===== src/rtl/alu_seq.sv =====
// alu_seq: multi-cycle ALU with start/busy/done handshake; MUL by shift-add, DIV/REM by restoring division.
// Define ALU_SEQ_OVERFLOW_EN to add the overflow output.
module alu_seq #(
  parameter int WIDTH = 32,
  localparam int CNT_W = $clog2(WIDTH) + 1
) (
  input  logic             clk,
  input  logic             rst_n,
  input  logic             start,
  input  logic [WIDTH-1:0] src1,
  input  logic [WIDTH-1:0] src2,
  input  logic [3:0]       alu_control,
  output logic             busy,
  output logic             done,
  output logic [WIDTH-1:0] result,
  output logic             zero,
  output logic             div_by_zero
`ifdef ALU_SEQ_OVERFLOW_EN
  ,
  output logic             overflow
`endif
);
  localparam logic [3:0] OP_AND = 4'b0000, OP_OR = 4'b0001, OP_ADD = 4'b0010, OP_SUB = 4'b0110;
  localparam logic [3:0] OP_SLT = 4'b0111, OP_MUL = 4'b1000, OP_DIV = 4'b1001, OP_REM = 4'b1010;
  typedef enum logic {IDLE, EXEC} state_t;
  state_t state, state_d;
  logic [3:0] op;
  logic [WIDTH-1:0] opb, sres, fres, add_r, sub_r, dif;
  logic [2*WIDTH-1:0] p, p_step, mul_step, div_step;
  logic [WIDTH:0] sum, top;
  logic [CNT_W-1:0] cnt;
  logic is_mul, is_divrem, divz, long_op, accept, last, ge, slt;
  assign is_mul    = alu_control == OP_MUL;
  assign is_divrem = alu_control == OP_DIV || alu_control == OP_REM;
  assign divz      = is_divrem && src2 == '0;
  assign long_op   = is_mul || (is_divrem && !divz);
  assign accept    = state == IDLE && start;
  assign last      = state == EXEC && cnt == CNT_W'(1);
  assign add_r     = src1 + src2;
  assign sub_r     = src1 - src2;
  assign slt       = $signed(src1) < $signed(src2);
  // p holds {accumulator, multiplier} for MUL and {remainder, quotient} for DIV/REM
  assign sum       = {1'b0, p[2*WIDTH-1:WIDTH]} + (p[0] ? {1'b0, opb} : '0);
  assign mul_step  = {sum, p[WIDTH-1:1]};
  assign top       = p[2*WIDTH-1:WIDTH-1];
  assign ge        = top >= {1'b0, opb};
  assign dif       = top[WIDTH-1:0] - opb;
  assign div_step  = {ge ? dif : top[WIDTH-1:0], p[WIDTH-2:0], ge};
  assign p_step    = op == OP_MUL ? mul_step : div_step;
  assign fres      = op == OP_REM ? p_step[2*WIDTH-1:WIDTH] : p_step[WIDTH-1:0];
  always_comb begin
    sres = alu_control == OP_AND ? src1 & src2 :
           alu_control == OP_OR  ? src1 | src2 :
           alu_control == OP_ADD ? add_r :
           alu_control == OP_SUB ? sub_r :
           alu_control == OP_SLT ? {{(WIDTH-1){1'b0}}, slt} :
           alu_control == OP_DIV ? '1 :
           alu_control == OP_REM ? src1 : '0;
    state_d = state == IDLE ? (start && long_op ? EXEC : IDLE) : (last ? IDLE : EXEC);
    busy = state == EXEC;
  end
  always_ff @(posedge clk or negedge rst_n)
    if (!rst_n) state <= IDLE;
    else state <= state_d;
  always_ff @(posedge clk or negedge rst_n) begin
    if (!rst_n) begin
      op          <= '0;
      opb         <= '0;
      p           <= '0;
      cnt         <= '0;
      done        <= 1'b0;
      result      <= '0;
      zero        <= 1'b0;
      div_by_zero <= 1'b0;
`ifdef ALU_SEQ_OVERFLOW_EN
      overflow    <= 1'b0;
`endif
    end else begin
      done <= 1'b0;
      if (accept) begin
        op  <= alu_control;
        opb <= is_mul ? src1 : src2;
        p   <= {{WIDTH{1'b0}}, is_mul ? src2 : src1};
        cnt <= CNT_W'(WIDTH);
        if (!long_op) begin
          result <= sres;
          zero   <= sres == '0;
          done   <= 1'b1;
          if (is_divrem) div_by_zero <= 1'b1;
`ifdef ALU_SEQ_OVERFLOW_EN
          overflow <= alu_control == OP_ADD ? (src1[WIDTH-1] == src2[WIDTH-1]) && (add_r[WIDTH-1] != src1[WIDTH-1]) :
                      alu_control == OP_SUB ? (src1[WIDTH-1] != src2[WIDTH-1]) && (sub_r[WIDTH-1] != src1[WIDTH-1]) : 1'b0;
`endif
        end
      end else if (state == EXEC) begin
        p   <= p_step;
        cnt <= cnt - CNT_W'(1);
        if (last) begin
          result <= fres;
          zero   <= fres == '0;
          done   <= 1'b1;
          if (op != OP_MUL) div_by_zero <= 1'b0;
`ifdef ALU_SEQ_OVERFLOW_EN
          overflow <= op == OP_MUL && |p_step[2*WIDTH-1:WIDTH];
`endif
        end
      end
    end
  end
endmodule

===== config.mk =====
export PLATFORM = ihp-sg13g2
export DESIGN_NAME = alu_seq
export DESIGN_NICKNAME = d
export VERILOG_FILES = /design/src/rtl/alu_seq.sv
export SDC_FILE = /design/constraint.sdc
export NUM_CORES = 1
export LEC_CHECK = 0
export BUFFER_PORTS_ARGS = -buffer_cell sg13g2_buf_2
export CAP_MARGIN = 20
export CORE_MARGIN = 22
export CORE_UTILIZATION = 50
export CTS_CLUSTER_DIAMETER = 40
export CTS_CLUSTER_SIZE = 5
export DETAILED_ROUTE_END_ITERATION = 10
export PLACE_DENSITY = 0.67
export SYNTH_ARGS = -nofsm -noshare
export SYNTH_HDL_FRONTEND = slang
export SYNTH_SLANG_ARGS = --single-unit

===== constraint.sdc =====
create_clock -name clk -period 6.1 [get_ports clk]
set_input_delay 0.305 -clock clk [delete_from_list [all_inputs] [get_ports clk]]
set_output_delay 0.305 -clock clk [all_outputs]
set_load 0.02 [all_outputs]

==> impl_metrics.toml, run 1 <==
[placed_design]
gp_congestion = 0.560
dp_hpwl_mm = 71.6
portBuffers = 106

[pwr]
clockPowerShare_pct = 16.2
seqPwrFrac_pct = 31.1
power_density_nw_per_um2 = 206
pwr-share-comb_pct = 52.7
swShare_pct = 42.6
power_switching_w = 0.00302
leakagePower_nw = 2050
intPower_w = 0.00407
irDropWorstVdd_mv = 5.22

[timing]
report.final.slew_viol_count = 0
finalSetupViolCount = 0
drv_fanout = 1
final_hold_viol_count = 0
min_period_ns = 3.85
slew_headroom_pct = 67.2
hold_slack_ns = 0.160
min_period_over_period_pct = 63.1
rsz0062_at_grt = "false"
fmax_mhz = 260
tightest_slew_ns = 0.823
fin_tns_setup_ns = 0
fin_skew_ns = 0.0105

[worst_setup_path]
worstSetupPathType = "reg2reg"
slowest_delay_ns = 0.35
start_kind = "register"
required_ns = 6.35
critical_path.top_delay_family = "compound AO/OA/AOI/OAI gates"
regToRegSetupSlack_ns = 2.25
crit_fanout = 8
worstSetupEndpointType = "register"
worst_ep_arrival_time_ns = 4.10
crit_slowest_cell = "dfrbpq_1"
worst-path-buf-inv = 3
crit_chain = "buf_1 > buf_1 > buf_1 > nand2_1 > xor2_1 > nand3b_1 > o21ai_1 > a221oi_1 > nand2b_1 > nand3_1 > a22oi_1 > a21o_1 > a21oi_2 > a22oi_1 > nand3_1 > a21oi_2 > a21oi_2 > or2_1 > a221oi_1 > xnor2_1 > o21ai_1"

[yosys]
synthTopCellsByArea = "dfrbpq_1 (21%), o21ai_1 (10%), nand2_1 (7.7%)"
ys_seq_area_share_pct = 21.0
yosysUniqueCellTypes = 38
ys_top_cells_by_count = "o21ai_1 (383), nand2_1 (353), buf_1 (270)"
avgSynthCellArea_um2 = 11.4
synthCells = 2901
ys_ff_latch = 142
synthFlopType = "dfrbpq_1"
synth_fp_nets = 2972
yosys_warnings = 1
yosys.area.top_type_share_pct = 21.0
yosys.area.top_type = "dfrbpq_1"
synth_area_um2 = 33100
yosysMostFrequentCell = "o21ai_1"

[die]
start_util_pct = 50.9
n_tap_cell = 0
row_count = 67
ios = 107
core-area_um2 = 65000
die_y_um = 301
fp.dieW_um = 301
fp.dieArea_um2 = 90800

[outcome]
violations = "max-fanout violations"
status = "finished, violations left"

[worst_hold_path]
hp-class = "in2async"

[routing]
vias = 21100
routedWlPerCell_um = 29.5
drt_wl_total_mm = 87.9
firstDrtPassIters = 5
remaining_drc_errors = 0
drtAntennaViolNets = 0
drtIter0Drc = 1601
viasPerCell = 7.08

[cells_and_area]
fin_nets = 3041
drive_above_1_share_pct = 6.04
synthToLayoutAreaGrowth_pct = 3.94
diodes = 0

[cts]
cts.sinks = 142
cts_made_buffers = 49
clock_latency_ns = 0.38
cts.reportedPaths.clkPinSlew_ns = 0.03
cts_buffer_depth = 3
ctsRootBufferMaster = "buf_8"
cts_tree = "built"
cts_max_level = 5
postCtsHoldBufs = 0
post-cts-setup-buffers = 0
cts-resized-gates = 0

[grt]
overflow = 0
grt_pass1_vias = 20000
grt_pass1_wl_mm = 135
grt_max_degree = 17
grt_use_total_pct = 12.5
antenna_found_initial = 0

[job]
maxCapViolCount = 0
-- worst paths after layout --
kind	end	start	cells after the start
setup / recovery	p[61]$_DFFE_PN0P_	p[0]$_DFFE_PN0P_	21
hold reg to reg	op[0]$_DFFE_PN0P_	op[0]$_DFFE_PN0P_	2
max in group asynchronous	p[58]$_DFFE_PN0P_	rst_n	5
min in group clk	opb[29]$_DFFE_PN0P_	src1[29]	5
setup reg to reg	p[61]$_DFFE_PN0P_	p[0]$_DFFE_PN0P_	21
hold / removal	done$_DFF_PN0_	rst_n	1
-- cell type report --
type	count	area (µm²)
Fill cell	3962	30600
Timing Repair Buffer	411	3180
Sequential cell	142	6960
Multi-Input combinational cell	2236	22000
Clock buffer	49	1500
Inverter	130	711
Clock inverter	14	76.2
-- stage by stage --
step,instances,utilization [%],power [W],area [µm²],setup slack (ns)
detailed placement,2919,50.5,0.00587,32800,2.10
floorplan,2901,-,0.00502,33100,3.15
CTS,2982,52.9,0.00704,34400,2.30
global placement,2919,50.5,0.00578,32800,2.20
global route,2982,52.9,0.00755,34400,1.98
finish,2982,52.9,0.00709,34400,2.25
-- kinds of logic after synthesis --
logic type	share of synthesized area (%)
mux	2.08
simple gates	28.0
flops	21.0
compound gates	28.0
xor+xnor	8.42
buf+inv	12.6
-- registers in the layout (all words and copies together), names as in the netlist, 4 cells and up --
| name | cells |
|---|---|
| cnt | 6 |
| op | 4 |
| opb | 32 |
| p | 64 |
| result | 32 |
-- metal layers --
layer	vias up	routed length (µm)	part of all wire, %	track usage, %
Metal1	10200	-	-	-
Metal2	9766	39400	45	30.0
Metal3	1132	39500	45	20.0
Metal4	53	8620	9.8	1.23
Metal5	-	360	0.41	0
-- placed cells by master, fill, tap and decap left out, types with 51 or more instances in the layout --
cell	n
a22oi_1	95
nand2b_1	64
a21o_1	64
nor2_1	228
xnor2_1	141
a221oi_1	92
dfrbpq_1	142
nand2_1	353
xor2_1	51
nor2b_1	68
nor3_1	57
a21oi_1	268
buf_1	305
buf_2	106
nand3_1	110
inv_1	142
o21ai_1	383
-- power groups by stage --
| stage | logic [W] | clock network (W) | registers (W) |
|---|---|---|---|
| finish | 0.00374 | 0.00115 | 0.00220 |
| global route | 0.00412 | 0.00119 | 0.00224 |
| CTS | 0.00369 | 0.00115 | 0.00220 |
| detailed placement | 0.00366 | 0 | 0.00221 |
| global placement | 0.00359 | 0 | 0.00219 |
| floorplan | 0.00301 | 0 | 0.00201 |
Note: power is estimated with default switching activity, not from simulation.
==> run 2, diff against run 1 <==
- clock period: 6.1 -> 3.9 ns (I/O delays scaled with it)
==> impl_metrics.toml, run 2 (synthesis gave the netlist of run 1 again) <==
[cts]
cts.reportedPaths.clkPinSlew_ns = 0.03
cts.sinks = 142
clock_latency_ns = 0.38
postCtsHoldBufs = 0
cts_max_level = 5
cts_made_buffers = 49
cts_buffer_depth = 3
cts-resized-gates = 0
ctsRootBufferMaster = "buf_8"
post-cts-setup-buffers = 0
cts_tree = "built"

[die]
fp.dieArea_um2 = 90800
n_tap_cell = 0
start_util_pct = 50.9
die_y_um = 301
fp.dieW_um = 301
core-area_um2 = 65000
ios = 107
row_count = 67

[pwr]
leakagePower_nw = 2040
power_density_nw_per_um2 = 323
irDropWorstVdd_mv = 22.3

[worst_hold_path]
hp-class = "in2async"

[timing]
fin_tns_setup_ns = 0
final_hold_viol_count = 0
slew_headroom_pct = 79.1
report.final.slew_viol_count = 0
fin_skew_ns = 0.0129
fmax_mhz = 277
tightest_slew_ns = 0.523
finalSetupViolCount = 0
drv_fanout = 1
rsz0062_at_grt = "false"
min_period_over_period_pct = 92.7
min_period_ns = 3.61

[placed_design]
portBuffers = 106
dp_hpwl_mm = 72.0
gp_congestion = 0.570

[cells_and_area]
synthToLayoutAreaGrowth_pct = 4.22
drive_above_1_share_pct = 6.15
diodes = 0
top_regs = "p: 64 flops, opb: 32 flops, result: 32 flops"
top_register = "p"
final_cell_mix = "o21ai_1 (383), nand2_1 (353), buf_1 (313)"
final_util_pct = 53.1
largest_reg_flops = 64
fin_nets = 3053
final_common_cell = "o21ai_1"

[grt]
overflow = 0
grt-busiest-layer = "Metal2"
grt_pass1_vias = 19700
grt_use_metal2_pct = 30.2
grt_max_degree = 17
grt_use_total_pct = 12.5
grt_util_metal3_pct = 20.0
grt_pass1_wl_mm = 134
use_metal4_pct = 0.983
antenna_found_initial = 0

[routing]
vias = 21100
firstDrtPassIters = 4
viasPerCell = 7.04
drt_wl_total_mm = 88.1
drtIter0Drc = 1702
remaining_drc_errors = 0
drtAntennaViolNets = 0
routedWlPerCell_um = 29.4

[outcome]
violations = "max-fanout violations"
status = "finished, violations left"

[worst_setup_path]
start_kind = "register"
regToRegSetupSlack_ns = 0.29
critPathMostFrequentCell = "a221oi_1"
crit_slowest_cell = "a221oi_1"
slowest_delay_ns = 0.27
worst-path-buf-inv = 3
crit_fanout = 8
critical_path.top_delay_family = "compound AO/OA/AOI/OAI gates"
required_ns = 4.15
worstSetupEndpointType = "register"
worst_ep_arrival_time_ns = 3.86
worstSetupPathType = "reg2reg"
crit_chain = "inv_1 > o21ai_1 > a221oi_1 > nor3_2 > o21ai_1 > a221oi_1 > nand3b_1 > a221oi_1 > o21ai_1 > a21oi_2 > buf_2 > buf_2 > nor2_1 > xnor2_1 > nand2_1 > a221oi_1 > nand3_1 > nor4_1 > nand4_1 > nand3_1"

[job]
maxCapViolCount = 0
## run 2: changes by cell type in the layout (fill, tap and decap cells not counted), sizes merged
cell	change
buf	+12
## run 2: metal layers
metal,routed length (µm),share of wire [%],vias to the layer above
Metal5,182,0.21,-
Metal1,-,-,10200
Metal3,39600,45,1099
Metal4,7800,8.8,27
Metal2,40600,46,9750
## run 2: path summary, 6_finish.rpt
kind / startpoint / end / depth (start not counted)
max: p[32]$_DFFE_PN0P_ / zero$_DFFE_PN0P_ / 20
min: rst_n / p[44]$_DFFE_PN0P_ / 1
max reg2reg: p[32]$_DFFE_PN0P_ / zero$_DFFE_PN0P_ / 20
min reg2reg: op[2]$_DFFE_PN0P_ / op[2]$_DFFE_PN0P_ / 2
max in group asynchronous: rst_n / result[2]$_DFFE_PN0P_ / 5
min in group clk: src1[30] / opb[30]$_DFFE_PN0P_ / 5
## run 2: stage by stage
step                hold slack (ns)  power [W]  cell area (µm²)  setup WS (ns)  std cells
floorplan                     0.263    0.00786            33100           1.06       2901
global placement              0.271    0.00905            32900          0.346       2931
detailed placement            0.277    0.00921            32900          0.285       2931
CTS                          0.0210     0.0110            34500          0.389       2994
global route                0.00930     0.0119            34500         0.0222       2994
finish                       0.0614     0.0111            34500          0.287       2994
## run 2: report_power, final
| part | total (W) | internal, W | switching [W] |
|---|---|---|---|
| sequential | 0.00344 | 0.00293 | 0.000512 |
| combinational | 0.00588 | 0.00223 | 0.00365 |
| clock | 0.00181 | 0.00123 | 0.000582 |
| total | 0.0111 | 0.00639 | 0.00475 |
## run 2: cell type report
| type | instances | area (µm²) |
|---|---|---|
| Fill cell | 4002 | 30500 |
| Multi-Input combinational cell | 2236 | 22000 |
| Sequential cell | 142 | 6960 |
| Timing Repair Buffer | 423 | 3270 |
| Clock buffer | 49 | 1500 |
| Inverter | 130 | 711 |
| Clock inverter | 14 | 76.2 |
## run 2: worst reg2reg max path, delay by kind of cell (launching register included)
kind	cells	stage delay [ns]
compound gates	8	1.50
simple gates	8	1.18
buf+inv	3	0.46
flops	1	0.22
xor+xnor	1	0.12
==> run 3, diff against run 2 <==
- CORE_UTILIZATION: 50 -> 30
- PLACE_DENSITY: 0.67 -> default
==> impl_metrics.toml, run 3 (synthesis gave the netlist of run 1 again) <==
[outcome]
status = "finished, violations left"
violations = "max-fanout violations"

[cts]
cts_max_level = 5
ctsRootBufferMaster = "buf_16"
cts.sinks = 142
cts-resized-gates = 0
cts_tree = "built"
cts_buffer_depth = 3
cts.reportedPaths.clkPinSlew_ns = 0.02
clock_latency_ns = 0.31
cts_made_buffers = 49

[placed_design]
portBuffers = 106
dp_hpwl_mm = 76.0
placed_cells = 2943
gp_congestion = 0.519

[pwr]
leakagePower_nw = 4740
power_w = 0.0119
irDropWorstVdd_mv = 10.3
power_density_nw_per_um2 = 337

[cells_and_area]
top_regs = "p: 64 flops, opb: 32 flops, result: 32 flops"
largest_reg_flops = 64
synthToLayoutAreaGrowth_pct = 6.69
fin_nets = 3067
top_register = "p"
drive_above_1_share_pct = 6.05
diodes = 0
final_common_cell = "o21ai_1"
final_util_pct = 32.4
stdcell_count = 3008
final_cell_mix = "o21ai_1 (383), nand2_1 (353), buf_1 (329)"

[die]
start_util_pct = 30.4
row_count = 87
fp.dieW_um = 376
n_tap_cell = 0
core-area_um2 = 109000
die_y_um = 376
ios = 107
fp.dieArea_um2 = 142000

[grt]
antenna_found_initial = 0
grt_pass1_vias = 19600
grt_pass1_wl_mm = 140
overflow = 0
grt_max_degree = 17
grt_use_total_pct = 8.38

[worst_setup_path]
worstSetupEndpointType = "register"
worst-path-buf-inv = 2
crit_fanout = 8
regToRegSetupSlack_ns = 0.29
crit_chain = "nor2b_2 > o21ai_1 > a221oi_1 > nor3_2 > o21ai_1 > a221oi_1 > nand3b_1 > a221oi_1 > o21ai_1 > a21oi_2 > buf_2 > buf_1 > nor2_1 > xnor2_1 > nor2_1 > a221oi_1 > nand4_1 > nor4_1 > nand4_1 > nand3_1"
start_kind = "register"
worst_ep_arrival_time_ns = 3.79
critical_path.top_delay_family = "compound AO/OA/AOI/OAI gates"
slowest_delay_ns = 0.27
critPathMostFrequentCell = "a221oi_1"
required_ns = 4.08
worstSetupPathType = "reg2reg"
crit_slowest_cell = "a21oi_2"

[routing]
remaining_drc_errors = 0
routedWlPerCell_um = 30.9
drtIter0Drc = 1511
drtAntennaViolNets = 0
vias = 21000
drt_wl_total_mm = 93.0
viasPerCell = 6.99
firstDrtPassIters = 5

[timing]
slew_headroom_pct = 66.9
final_hold_viol_count = 0
hold_slack_ns = 0.239
report.final.slew_viol_count = 0
fin_tns_setup_ns = 0
finalSetupViolCount = 0
tightest_slew_ns = 0.829
min_period_ns = 3.61
drv_fanout = 1
min_period_over_period_pct = 92.6
fin_skew_ns = 0.0211
rsz0062_at_grt = "false"
fmax_mhz = 277

[job]
maxCapViolCount = 0

[worst_hold_path]
hp-class = "in2reg"
[run 3: power breakdown]
part | total [W] | switching, W | internal (W)
Clock | 0.00254 | 0.000705 | 0.00183
Sequential | 0.00343 | 0.000496 | 0.00293
Combinational | 0.00595 | 0.00372 | 0.00223
Total | 0.0119 | 0.00492 | 0.00699
[run 3: cell type report]
cell class / instances / area (µm²)
clock buffer: 49 / 2220
inverter: 130 / 711
fill: 7497 / 73700
sequential: 142 / 6960
timing repair buffer: 437 / 3370
multi-input combinational: 2236 / 22000
clock inverter: 14 / 76.2
[run 3: routing by layer]
| metal | vias up | GRT usage [%] | routed length (µm) |
|---|---|---|---|
| Metal4 | 13 | 1.14 | 8930 |
| Metal1 | 10200 | - | - |
| Metal5 | - | 0 | 98 |
| Metal2 | 9819 | 20.0 | 43000 |
| Metal3 | 982 | 13.2 | 41000 |
[run 3: path summary, 6_finish.rpt]
path                                    start                  to  cells past startpoint
setup reg to reg           opb[0]$_DFFE_PN0P_    zero$_DFFE_PN0P_                     20
hold / removal                          start  cnt[2]$_DFFE_PN0P_                      4
max in group asynchronous               rst_n   p[23]$_DFFE_PN0P_                      6
setup / recovery           opb[0]$_DFFE_PN0P_    zero$_DFFE_PN0P_                     20
hold reg to reg             op[0]$_DFFE_PN0P_   op[0]$_DFFE_PN0P_                      2
min in group asynchronous               rst_n   p[36]$_DFFE_PN0P_                      2
[run 3: stage by stage]
step / cell area, µm² / setup slack (ns)
floorplan: 33100 / 1.06
global placement: 33000 / 0.258
detailed placement: 33000 / 0.238
CTS: 35300 / 0.350
global route: 35300 / 0.0100
finish: 35300 / 0.287
[run 3: repair_timing]
| action | 4_1_cts | 5_1_grt |
|---|---|---|
| hold buffers | 0 | 0 |
| setup endpoints to repair | 0 | 1 |
| setup buffers | 0 | 2 |
[run 3: worst reg2reg max path, stage by stage, from the launching register on]
cell and delay, ns:
dfrbpq_1 0.17, nor2b_2 0.15, o21ai_1 0.10, a221oi_1 0.26, nor3_2 0.13, o21ai_1 0.20
a221oi_1 0.17, nand3b_1 0.19, a221oi_1 0.20, o21ai_1 0.16, a21oi_2 0.27, buf_2 0.20
buf_1 0.21, nor2_1 0.09, xnor2_1 0.14, nor2_1 0.06, a221oi_1 0.14, nand4_1 0.17
nor4_1 0.18, nand4_1 0.21, nand3_1 0.09
